File: config.mk
export PLATFORM = ihp-sg13g2
export DESIGN_NAME = rd_stream_stage
export DESIGN_NICKNAME = d
export VERILOG_FILES = /design/src/rtl/fifo_pkg.sv /design/src/rtl/rd_stream_stage_out_buf.sv /design/src/rtl/rd_stream_stage.sv
export SDC_FILE = /design/constraint.sdc
export NUM_CORES = 1
export LEC_CHECK = 0
export BUFFER_PORTS_ARGS = -buffer_cell sg13g2_buf_2
export CAP_MARGIN = 20
export CORE_MARGIN = 20
export CORE_UTILIZATION = 50
export DETAILED_ROUTE_END_ITERATION = 8
export GPL_TIMING_DRIVEN = 0
export PLACE_DENSITY = 0.85
export RECOVER_POWER = 25
export SYNTH_ARGS = -nofsm -noshare
export SYNTH_HDL_FRONTEND = slang
export SYNTH_SLANG_ARGS = --single-unit
File: constraint.sdc
create_clock -name rclk -period 1 [get_ports rclk]
set_clock_uncertainty 0.2 [all_clocks]
set_input_delay 0.05 -clock rclk [delete_from_list [all_inputs] [get_ports rclk]]
set_output_delay 0.05 -clock rclk [all_outputs]
set_load 0.01 [all_outputs]
File: src/rtl/fifo_pkg.sv
// fifo_pkg -- shared definitions for the read-side FIFO stages.
//   DSIZE_DEF    : default data word width
//   RD_BUF_DEPTH : output buffer entries (fixed at 3)
//   level_t      : buffered word count, 0..3
//   idx_inc      : ring index increment with 2 -> 0 wrap
package fifo_pkg;
  localparam int DSIZE_DEF    = 8;
  localparam int RD_BUF_DEPTH = 3;

  typedef logic [1:0] level_t;

  function automatic logic [1:0] idx_inc(input logic [1:0] i);
    return (i == 2'd2) ? 2'd0 : i + 2'd1;
  endfunction
endpackage

File: src/rtl/rd_stream_stage_out_buf.sv
// rd_out_buf -- 3-entry output ring buffer for rd_stream_stage.
// Ports:
//   rclk, rrst_n : clock, async active-low reset
//   push, wdata  : write wdata at the tail this edge
//   m_ready      : downstream accept; head pops on m_valid && m_ready
//   m_valid      : buffer non-empty
//   m_data       : head entry (registered storage, no path from wdata)
//   m_level      : buffered word count
//   pop          : handshake strobe (m_valid && m_ready)
module rd_out_buf
  import fifo_pkg::*;
#(
  parameter int DSIZE = DSIZE_DEF
) (
  input  logic             rclk,
  input  logic             rrst_n,
  input  logic             push,
  input  logic [DSIZE-1:0] wdata,
  input  logic             m_ready,
  output logic             m_valid,
  output logic [DSIZE-1:0] m_data,
  output logic [1:0]       m_level,
  output logic             pop
);
  logic [RD_BUF_DEPTH-1:0][DSIZE-1:0] mem;
  logic [1:0] head, tail;
  level_t     level;

  assign m_valid = (level != 2'd0);
  assign pop     = m_valid && m_ready;
  assign m_data  = mem[head];
  assign m_level = level;

  // Storage is cleared on reset so no pre-reset word can reappear on m_data.
  always_ff @(posedge rclk or negedge rrst_n) begin
    if (!rrst_n) begin
      mem   <= '0;
      head  <= 2'd0;
      tail  <= 2'd0;
      level <= 2'd0;
    end else begin
      if (push) begin
        mem[tail] <= wdata;
        tail      <= idx_inc(tail);
      end
      if (pop) head <= idx_inc(head);
      // Simultaneous push and pop leaves the level unchanged.
      case ({push, pop})
        2'b10:   level <= level + 2'd1;
        2'b01:   level <= level - 2'd1;
        default: level <= level;
      endcase
    end
  end
endmodule

File: src/rtl/rd_stream_stage.sv
// rd_stream_stage -- turns the synchronous-RAM read port of a FIFO into a
// valid/ready stream with a 3-entry skid buffer.
// Ports:
//   rclk, rrst_n : read clock, async active-low reset
//   rempty       : registered empty flag from the read-pointer stage
//   rinc         : pop request to the read-pointer stage
//   rdata        : RAM read data, valid the cycle after rinc
//   m_valid/m_ready/m_data : output stream
//   m_level      : buffered word count
//   rd_words     : (RD_STREAM_STATS_EN only) saturating handshake count
// Optional feature macro: RD_STREAM_STATS_EN
module rd_stream_stage
  import fifo_pkg::*;
#(
  parameter int DSIZE = DSIZE_DEF
) (
  input  logic             rclk,
  input  logic             rrst_n,
  input  logic             rempty,
  output logic             rinc,
  input  logic [DSIZE-1:0] rdata,
  output logic             m_valid,
  input  logic             m_ready,
  output logic [DSIZE-1:0] m_data,
  output logic [1:0]       m_level
`ifdef RD_STREAM_STATS_EN
  ,
  output logic [15:0]      rd_words
`endif
);
  localparam int BUF_DEPTH = RD_BUF_DEPTH;

  logic       inflight;
  logic       pop;
  logic [2:0] occ;

  // Credit check counts the word still in the RAM pipe, so an arriving
  // word always has a free slot. m_ready is deliberately not a term here.
  assign occ  = {1'b0, m_level} + {2'b00, inflight};
  assign rinc = rrst_n && !rempty && (occ < 3'(BUF_DEPTH));

  always_ff @(posedge rclk or negedge rrst_n) begin
    if (!rrst_n) inflight <= 1'b0;
    else         inflight <= rinc;
  end

  rd_out_buf #(.DSIZE(DSIZE)) u_buf (
    .rclk    (rclk),
    .rrst_n  (rrst_n),
    .push    (inflight),
    .wdata   (rdata),
    .m_ready (m_ready),
    .m_valid (m_valid),
    .m_data  (m_data),
    .m_level (m_level),
    .pop     (pop)
  );

`ifdef RD_STREAM_STATS_EN
  always_ff @(posedge rclk or negedge rrst_n) begin
    if (!rrst_n)                      rd_words <= 16'd0;
    else if (pop && rd_words != 16'hFFFF) rd_words <= rd_words + 16'd1;
  end
`endif
endmodule

# ---- Word level (Yosys, flattened, before mapping)
# Index checks and enable logic that the tools add are counted.
dict set report totals {
  ff_bits 31
  in_bits 12
  out_inout_bits 12
  elab_cells 35
}
dict set report op_classes {
  addsub 5
  n_lt_le_gt_ge 4
  n_eq_ne 4
  n_mux 8
  reduce_logical 7
}
# op count
set op_table {}
lappend op_table {{$bwmux 24} 1}
lappend op_table {{$bmux 8 s2} 1}
lappend op_table {{$demux 8 s2} 1}
lappend op_table {{$mux 8} 2}
lappend op_table {{$add 2x1->2 const B} 3}
lappend op_table {{$eq 2x2->1 const B} 3}
lappend op_table {{$lt 2x3->1 const B} 2}
lappend op_table {{$logic_and 1x1->1} 4}
lappend op_table {{$mux 2} 2}
lappend op_table {{$pmux 2 s2} 1}
lappend op_table {{$reduce_bool 2->1} 2}
lappend op_table {{$add 2x1->3} 1}
lappend op_table {{$lt 3x2->1 const B} 1}
lappend op_table {{$eq 2x1->1 const B} 1}
lappend op_table {{$ge 2x1->1 const B} 1}
lappend op_table {{$sub 2x1->2 const B} 1}
lappend op_table {{$logic_not 1->1} 1}

# ---- Longest topological paths before layout
# Gate-level depths: netlist of run 1.
dict set report depth {
  ltp_word 5
  depth_mapped 4
  mapped_depth_nobuf 3
}

# ---- By module
# From an unflattened synthesis of run 1, not the netlist that was laid out.
dict set report unflattened {
  cells_unflattened 122
  hier_area_um2 2585.5
}
# mod n_inst cells_each area_per_inst_um2 seq_area_each_um2
set by_module_without_submodules {}
lappend by_module_without_submodules {rd_out_buf 1 118 2509.3 1469.7}
lappend by_module_without_submodules {rd_stream_stage 1 4 76.2 49.0}

# ---- Least setup slack after synthesis of run 1
# No wires, ideal clock.
dict set report synth_path {
  kind {register -> register}
  startpoint {register inflight}
  endpoint {register u_buf.mem[0] (netlist bit)}
  setup_time_ps 122
  t_arrival_ps 712
  t_required_ps 678
  slack_ps -34
  stages_incl_launch_ff 5
  n_path_buf 1
  period_less_slack_ps 1034
  path_cell_list {dfrbpq_1 > nor2b_2 > nor2b_2 > buf_8 > mux2_1}
}
# item line
set synth_rtl {}
lappend synth_rtl {{start: declaration} rd_stream_stage.sv:33} ;# logic inflight;
lappend synth_rtl {{start signal: assignment} rd_stream_stage.sv:44} ;# else inflight <= rinc;
lappend synth_rtl {{end signal: indexed assignment} rd_stream_stage_out_buf.sv:43} ;# mem[tail] <= wdata;
lappend synth_rtl {{end: declaration} rd_stream_stage_out_buf.sv:25} ;# logic [RD_BUF_DEPTH-1:0][DSIZE-1:0] mem;

# ---- Final worst setup path of run 1
dict set report layout_path {
  startpoint {register u_buf.head[0]}
  endpoint {output m_data[7]}
}
dict set report layout_via {
  elab_chain_len 2
}
# item line
set layout_lines {}
lappend layout_lines {{start: declaration} rd_stream_stage_out_buf.sv:26} ;# logic [1:0] head, tail;
lappend layout_lines {{start signal: assignment} rd_stream_stage_out_buf.sv:46} ;# if (pop) head <= idx_inc(head);
lappend layout_lines {{$bmux 8 s2} rd_stream_stage_out_buf.sv:31} ;# assign m_data = mem[head];
lappend layout_lines {{$mux 8 (not written as such)} rd_stream_stage_out_buf.sv:31}
lappend layout_lines {{end: declaration} rd_stream_stage.sv:24} ;# output logic [DSIZE-1:0] m_data,
# Every way passes these cells. The select of a mux whose other input is x is not followed.

==> impl_metrics.csv, run 1 <==
group,metric,value,unit
die,start_util,52.91,%
die,die_area,12490,um^2
clock_network,clkSlewWorstSetupHoldPaths,0.04,ns
timing,finalCritPeriodShare,122.0,%
layout,design_area,3387,um^2
global_route,grt_pass1_vias,1186,
clock_network,root_buffer,"buf_4",
layout,mostFrequentLayoutCells,"30 x dfrbpq_1, 28 x buf_2, 25 x mux2_1",
timing,min_period,1.220,ns
route,via_per_inst,5.798,
logic_synthesis,synth.distinct_cells,20,
global_route,grt_max_degree,9,
placement,post_dp_cell_area,2858,um^2
logic_synthesis,avgSynthCellArea,21.28,um^2
layout,diodes,0,
die,tap_cells,0,
logic_synthesis,yosysSeqAreaShare,58.99,%
route,dr_total_vias,1119,
die,fp.dieW,111.8,um
die,placementRows,18,
logic_synthesis,syn-num-nets,133,
clock_network,htreeDepth,3,
pwr,p_leak,121.3,nW
layout,nets,200,
logic_synthesis,netlist_area,2575,um^2
route,drc,0,
route,wire_per_inst,26.02,um
die,die_h,111.8,um
timing,drv_slew,0,
logic_synthesis,netlist_instances,121,
timing,setup_ws,-0.2201,ns
worst_setup_path,critPathArrivalTime,0.97,ns
die,core_area,4866,um^2
pwr,power.density,1424,nW/um^2
route,drt-pass1-iter-count,4,
worst_setup_path,worst-setup-path-type,"flip-flop to output pin",
worst_setup_path,start_kind,"flip-flop",
global_route,grt_util_all_layers,5.880,%
layout,drive_above_1_share,26.94,%
layout,layout.cells.most_common,"dfrbpq_1",
timing,fmax,819.6,MHz
timing,rsz0062_at_grt,"yes",
layout,nFillCells,214,
global_route,antenna_found_initial,0,
route,routed_wl,5022,um
placement,place_congestion,0.5152,
clock_network,clock_sinks,31,
die,io_pins,24,
timing,slew_headroom,90.65,%
status,outcome,"finished, violations left",
layout,areaGrowthSynthToFinish,31.57,%
worst_setup_path,setup.worst_path.end_class,"output pin",
timing,final_hold_viol_count,0,
timing,drv_fanout,0,
worst_setup_path,critPathMaxFanout,6,
logic_synthesis,yosysWarnings,1,
global_route,grt_pass1_wl,7596,um
clock_network,cts_tree,"built",
clock_network,clockBufferDepth,2,
timing,setup_viol,17,
clock_network,clock_latency,0.21,ns
status,violations,"setup timing",
timing,fin_tns_setup,-2.196,ns
flow_run,maxCapViolations,0,
route,drt_iter0_markers,69,
placement,dp_hpwl,3383,um
clock_network,numCtsBuffers,9,
route,ant_nets,0,
logic_synthesis,synth.ff_latch_count,31,
worst_setup_path,crit_required,0.75,ns
hold_path,hp-class,"flip-flop to flip-flop",
global_route,gr-total-overflow,0,
placement,numPortBuffers,23,
pwr,peakVddDrop,13.07,mV
timing,worstMarginPinSlew,0.2344,ns
critical path, stage by stage, from the launching register on:
cell      delay (ns)
dfrbpq_1        0.18
buf_2           0.08
buf_8           0.08
nor2b_2         0.07
buf_2           0.11
nand2_1         0.06
o21ai_1         0.05
buf_2           0.11
Yosys cell counts:
| cell type | n | area share (%) |
|---|---|---|
| buf_8 | 1 | 0.92 |
| inv_1 | 2 | 0.42 |
| buf_1 | 2 | 0.56 |
| or2_1 | 1 | 0.35 |
| buf_4 | 1 | 0.56 |
| and2_1 | 2 | 0.70 |
| nand3b_1 | 1 | 0.49 |
| nor2b_2 | 3 | 1.5 |
| nor3_1 | 1 | 0.35 |
| nand2_1 | 10 | 2.8 |
| a21o_1 | 1 | 0.49 |
| mux2_1 | 25 | 18 |
| a21oi_1 | 9 | 3.2 |
| nor2b_1 | 9 | 3.2 |
| dfrbpq_1 | 31 | 59 |
| nand2b_1 | 5 | 1.8 |
| buf_2 | 2 | 0.70 |
| o21ai_1 | 13 | 4.6 |
| nor2_1 | 1 | 0.28 |
| xor2_1 | 1 | 0.56 |
per-stage QoR:
stage / std cells / setup slack [ns] / util (%) / power, W / hold slack (ns)
final: 193 / -0.2201 / 69.61 / 0.004825 / 0.1156
after global routing: 193 / -0.2917 / 69.61 / 0.005060 / 0.1261
after detailed placement: 154 / -0.3344 / 58.72 / 0.003944 / 0.04176
after CTS: 191 / -0.1913 / 69.05 / 0.004803 / 0.1046
after global placement: 144 / -0.02944 / 57.23 / 0.003839 / 0.03041
after floorplan: 121 / 0.009439 / - / 0.003426 / -0.05299
path summary, 6_finish.rpt:
kind | startpoint | to | cells past startpoint | slack [ns]
min | u_buf.mem[21] | u_buf.mem[21] | 1 | 0.12
max reg2reg | inflight | u_buf.mem[1] | 4 | -0.07
min in group asynchronous | rrst_n | u_buf.mem[2] | 3 | 0.16
max in group asynchronous | rrst_n | u_buf.mem[5] | 3 | 0.23
max | u_buf.head[0] | m_data[7] | 7 | -0.22
min reg2reg | u_buf.mem[21] | u_buf.mem[21] | 1 | 0.12
layout make-up:
class                   instances  area (um^2)  share of cell area, %
plain buffers                   4        38.10                  1.125
clock buffers                  15        174.2                  5.142
multi-input cells              82        988.8                  29.19
repair buffers                 58        649.6                  19.18
flip-flops and latches         31         1520                  44.88
clock inverters                 1        5.443                 0.1607
inverters                       2        10.89                 0.3214
sequential cells by signal (all words and copies together) (netlist names):
| register | count |
|---|---|
| u_buf.m_level | 2 |
| u_buf.mem | 24 |
| inflight | 1 |
| u_buf.head | 2 |
| u_buf.tail | 2 |
power by group:
part / switching (W) / internal [W]
combinational: 0.000631 / 0.000851
clock: 0.000298 / 0.000399
sequential: 0.000208 / 0.00244
routing by layer:
layer / global-route usage (%) / routed length, um / up-vias
Metal1: - / - / 584
Metal2: 15.35 / 2752 / 513
Metal3: 9.017 / 2172 / 22
Metal4: 0 / 97 / 0
Metal5: 0 / 0 / -
cells by family (layout without fill, tap and decap cells):
kind of cell    after synthesis  count (layout)  share of synthesized area, %
buf+inv                       8              80                         3.171
compound gates               23              23                         8.245
flops                        31              31                         58.99
mux                          25              25                         17.62
simple gates                 33              33                         11.42
xor+xnor                      1               1                        0.5638
repair_timing:
action,CTS,global route
gates resized for setup,17,5
endpoints found under the hold margin,30,0
hold buffers,11,0
pin swaps,3,2
setup buffers,11,3
gates cloned,0,0
endpoints found under the setup margin,27,34
Power figures use the tool's default switching activity.
==> run 2, diff against run 1 <==
BUFFER_PORTS_ARGS = unset   (was -buffer_cell sg13g2_buf_2)
CORE_UTILIZATION = 54   (was 50)
DONT_BUFFER_PORTS = 1   (was unset)
PLACE_DENSITY = 0.84   (was 0.85)
SKIP_LAST_GASP = 1   (was unset)
==> impl_metrics.csv, run 2 (same netlist as run 1, synthesis figures left out) <==
group,metric,value,unit
placement,post_dp_cell_area,2613,um^2
route,routed_wl,4780,um
global_route,grt_max_degree,33,
global_route,grt_util_all_layers,5.675,%
timing,slew_headroom,91.96,%
global_route,gr-total-overflow,0,
clock_network,cts_tree,"built",
layout,fin_util,71.45,%
global_route,antenna_found_initial,0,
clock_network,clockBufferDepth,2,
layout,mostFrequentLayoutCells,"28 x dfrbpq_1, 25 x mux2_1, 18 x buf_2",
die,placementRows,17,
layout,largest-register,"u_buf.mem",
timing,rsz0062_at_grt,"yes",
placement,place_congestion,0.5117,
placement,numPortBuffers,0,
timing,fin_tns_setup,-1.710,ns
route,wl_metal3,1978,um
route,drc,0,
timing,drv_fanout,0,
flow_run,maxCapViolations,0,
route,dr_total_vias,1023,
layout,design_area,3152,um^2
worst_setup_path,crit_path_cell_trace,"buf_2 > buf_8 > nor2b_1 > a21oi_1 > o21ai_1",
route,dr_wl_metal4,80,um
timing,setup_ws,-0.1788,ns
status,violations,"hold timing, setup timing",
layout,areaGrowthSynthToFinish,22.41,%
worst_setup_path,start_kind,"flip-flop",
timing,finalCritPeriodShare,117.9,%
die,io_pins,24,
clock_network,root_buffer,"buf_2",
clock_network,clock_latency,0.24,ns
timing,fmax,848.3,MHz
timing,min_period,1.179,ns
die,start_util,58.37,%
clock_network,htreeDepth,3,
die,tap_cells,0,
clock_network,numCtsBuffers,9,
global_route,grt_pass1_wl,7171,um
hold_path,hp-class,"input port to async pin",
route,metal2_length,2721,um
route,ant_nets,0,
worst_setup_path,cpPeakStageDelay,0.20,ns
pwr,power.density,1419,nW/um^2
layout,nets,171,
timing,final_hold_viol_count,32,
clock_network,clock_sinks,31,
die,core_area,4411,um^2
die,die_area,11890,um^2
clock_network,clkSlewWorstSetupHoldPaths,0.06,ns
worst_setup_path,ff2ff_path_depth,4,
worst_setup_path,r2r_end,"u_buf.mem[5]",
route,wire_per_inst,29.15,um
die,fp.dieW,109.1,um
route,drt_iter0_markers,82,
pwr,peakVddDrop,6.344,mV
route,top_layer,"Metal4",
worst_setup_path,crit_required,0.75,ns
global_route,grt_pass1_vias,1074,
layout,diodes,0,
clock_network,hold_buffers,10,
pwr,p_leak,106.3,nW
route,drt-pass1-iter-count,4,
route,via_per_inst,6.238,
timing,drv_slew,0,
layout,layout.cells.most_common,"dfrbpq_1",
worst_setup_path,crit_end,"m_data[0]",
placement,dp_hpwl,3094,um
timing,worstMarginPinSlew,0.2017,ns
worst_setup_path,critPathArrivalTime,0.93,ns
worst_setup_path,critPathMaxFanout,8,
layout,largest_reg_flops,24,
worst_setup_path,setup.worst_path.end_class,"output pin",
worst_setup_path,r2r_start,"inflight",
timing,setup_viol,20,
timing,whs,-0.2982,ns
worst_setup_path,critPathSlowestCell,"o21ai_1",
die,die_h,109.1,um
worst_setup_path,critPathLaunch,"u_buf.head[0]",
worst_setup_path,worst-setup-path-type,"flip-flop to output pin",
layout,drive_above_1_share,25.00,%
worst_setup_path,r2r_setup_slack,-0.07,ns
status,outcome,"finished, violations left",
-- run 2: changes by cell type in the layout (fill, tap and decap cells not counted), moves of 2 or more --
cell and delta:
buf_4 -10, buf_1 -10, dfrbpq_1 -2, nand2_2 +3
buf_2 -10, dfrbpq_2 +2, nand2_1 -3
-- run 2: power by group --
group          switching [W]  internal [W]  total [W]
registers           0.000220       0.00243    0.00265
clock network       0.000289      0.000246   0.000534
logic               0.000575      0.000708    0.00128
total                0.00108       0.00339    0.00447
-- run 2: stage by stage --
| step | std cells | worst slack [ns] | total power [W] |
|---|---|---|---|
| 2_1_floorplan | 121 | 0.009439 | 0.003426 |
| 3_3_place_gp | 121 | -0.02603 | 0.003627 |
| 3_5_place_dp | 126 | -0.3292 | 0.003719 |
| 4_1_cts | 160 | -0.1433 | 0.004417 |
| 5_1_grt | 164 | -0.2837 | 0.004689 |
| 6_report | 164 | -0.1788 | 0.004472 |
-- run 2: worst min-delay path by stage --
stage / to / slack (ns) / depth (start not counted)
floorplan: u_buf.head[0] / -0.05 / 0
global placement: u_buf.mem[3] / -0.04 / 0
detailed placement: u_buf.mem[3] / -0.03 / 0
CTS: u_buf.mem[3] / -0.28 / 0
global route: u_buf.mem[9] / -0.32 / 0
finish: u_buf.mem[9] / -0.30 / 0
-- run 2: area by class of cell --
cell class                 instances  area [um^2]
clock buffer                      15        125.2
timing repair buffer              28        417.3
buffer                             5        63.50
inverter                           2        10.89
sequential                        31         1524
fill                             179         1259
multi-input combinational         82         1005
clock inverter                     1        5.443
-- run 2: routing by layer --
layer	GRT usage (%)	vias to the layer above
Metal1	-	520
Metal2	15.45	484
Metal3	8.209	19
Metal4	0	0
Metal5	0	-
-- run 2: what timing repair did --
action	CTS	global route
resized for setup	22	12
pin swaps	6	2
hold endpoints to repair	60	32
setup buffers	9	4
endpoints found under the setup margin	28	38
-- run 2: worst max-delay path, delay by kind of cell, from the launching register on --
kind,cells,cell delay [ns]
AO/OA/AOI/OAI,2,0.26
flip-flops,1,0.19
buffers and inverters,2,0.17
AND/OR/NAND/NOR,1,0.08
==> run 3, diff against run 2 <==
GPL_TIMING_DRIVEN = unset   (was 0)
==> impl_metrics.csv, run 3 (same netlist as run 1, synthesis figures left out) <==
group,metric,value,unit
status,outcome,"finished, violations left",
status,violations,"hold timing, setup timing",
pwr,pwr-share-clk,12.2,%
timing,final_hold_viol_count,32,
global_route,grt_util_all_layers,5.684,%
route,via_per_inst,6.445,
worst_setup_path,worst-path-buf-inv,1,
route,ant_nets,0,
pwr,seq_power_share,59.7,%
layout,nets,171,
die,start_util,58.37,%
worst_setup_path,crit_path_cell_trace,"nor2b_2 > nor2b_2 > buf_2 > mux2_1",
layout,areaGrowthSynthToFinish,21.85,%
layout,drive_above_1_share,23.78,%
route,drt-pass1-iter-count,4,
worst_setup_path,cp_top_family,"simple AND/OR/NAND/NOR gates",
timing,drv_slew,0,
worst_setup_path,r2r_setup_slack,-0.11,ns
timing,whs,-0.2911,ns
worst_setup_path,worst-setup-path-type,"flip-flop to flip-flop",
pwr,switchingPower,0.001090,W
worst_setup_path,r2r_start,"inflight",
worst_setup_path,critPathLaunch,"inflight",
timing,slew_headroom,92.96,%
clock_network,htreeDepth,3,
die,die_h,109.1,um
layout,fin_util,71.12,%
worst_setup_path,setup.worst_path.end_class,"flip-flop",
worst_setup_path,critPathArrivalTime,1.03,ns
clock_network,clockBufferDepth,2,
die,placementRows,17,
die,fp.dieW,109.1,um
hold_path,hp-class,"input port to async pin",
timing,finalCritPeriodShare,110.7,%
clock_network,root_buffer,"buf_2",
clock_network,hold_buffers,10,
placement,post_dp_cell_area,2638,um^2
die,io_pins,24,
pwr,intPower,0.003379,W
die,die_area,11890,um^2
clock_network,clock_latency,0.24,ns
timing,rsz0062_at_grt,"yes",
clock_network,numCtsBuffers,9,
global_route,grt_pass1_vias,1058,
route,dr_total_vias,1057,
global_route,antenna_found_initial,0,
timing,fmax,903.6,MHz
timing,drv_fanout,0,
pwr,p_leak,108.5,nW
timing,worstMarginPinSlew,0.1766,ns
global_route,gr-total-overflow,0,
worst_setup_path,critPathSlowestCell,"dfrbpq_2",
timing,setup_viol,22,
flow_run,maxCapViolations,0,
pwr,sw_frac_of_total,24.40,%
layout,layout.cells.most_common,"dfrbpq_1",
pwr,comb_power_share,28.0,%
layout,design_area,3137,um^2
pwr,power.density,1425,nW/um^2
die,core_area,4411,um^2
layout,nFillCells,174,
clock_network,clock_sinks,31,
global_route,grt_pass1_wl,7214,um
route,wire_per_inst,29.02,um
pwr,p_total,0.004469,W
layout,largest-register,"u_buf.mem",
clock_network,cts_tree,"built",
worst_setup_path,critPathMaxFanout,3,
worst_setup_path,crit_top_cell,"nor2b_2",
timing,min_period,1.107,ns
placement,dp_hpwl,3197,um
global_route,grt_max_degree,33,
route,drc,0,
route,drt_iter0_markers,48,
clock_network,clkSlewWorstSetupHoldPaths,0.06,ns
worst_setup_path,start_kind,"flip-flop",
layout,diodes,0,
pwr,peakVddDrop,10.96,mV
timing,setup_ws,-0.1067,ns
worst_setup_path,cpPeakStageDelay,0.21,ns
route,routed_wl,4759,um
layout,mostFrequentLayoutCells,"29 x dfrbpq_1, 25 x mux2_1, 15 x buf_2",
placement,numPortBuffers,0,
layout,largest_reg_flops,24,
die,tap_cells,0,
placement,place_congestion,0.5174,
worst_setup_path,crit_required,0.92,ns
[run 3: worst paths after layout]
kind,cells past startpoint,endpoint
setup reg to reg,4,u_buf.mem[7]
hold / removal,0,inflight
max in group asynchronous,0,u_buf.mem[18]
hold reg to reg,1,u_buf.mem[21]
min in group rclk,2,inflight
setup / recovery,4,u_buf.mem[7]
[run 3: what timing repair did]
action / in CTS / in global routing
gates resized for setup: 15 / 10
pin swaps: 6 / 5
endpoints found under the setup margin: 20 / 29
endpoints found under the hold margin: 60 / 32
setup buffers: 7 / 3
gates cloned: 0 / 0
[run 3: layout make-up]
class                      count  area (um^2)  area share [%]
sequential                    31         1522           48.53
clock buffer                  15        125.2           3.991
multi-input combinational     82         1005           32.04
inverter                       2        10.89          0.3470
clock inverter                 1        5.443          0.1735
timing repair buffer          33        468.1           14.92
[run 3: power groups by stage]
stage / Clock, W / Combinational [W] / Sequential [W]
2_1_floorplan: 0 / 0.000837 / 0.00259
3_3_place_gp: 0 / 0.000980 / 0.00265
3_5_place_dp: 0 / 0.00103 / 0.00268
4_1_cts: 0.000543 / 0.00121 / 0.00266
5_1_grt: 0.000600 / 0.00136 / 0.00271
6_report: 0.000547 / 0.00125 / 0.00267
[run 3: stage by stage]
stage                     setup slack [ns]  setup TNS [ns]  std cells
after floorplan                   0.009439               0        121
after global placement             0.01698               0        130
after detailed placement          -0.03464         -0.1945        130
after CTS                         -0.07882          -1.064        163
after global routing               -0.1561          -3.154        164
final                              -0.1067          -1.515        164
[run 3: routing by layer]
layer | vias to the layer above | track usage (%) | routed length [um]
Metal3 | 17 | 8.209 | 1973
Metal1 | 519 | - | -
Metal5 | - | 0 | 0
Metal2 | 521 | 15.49 | 2719
Metal4 | 0 | 0 | 67
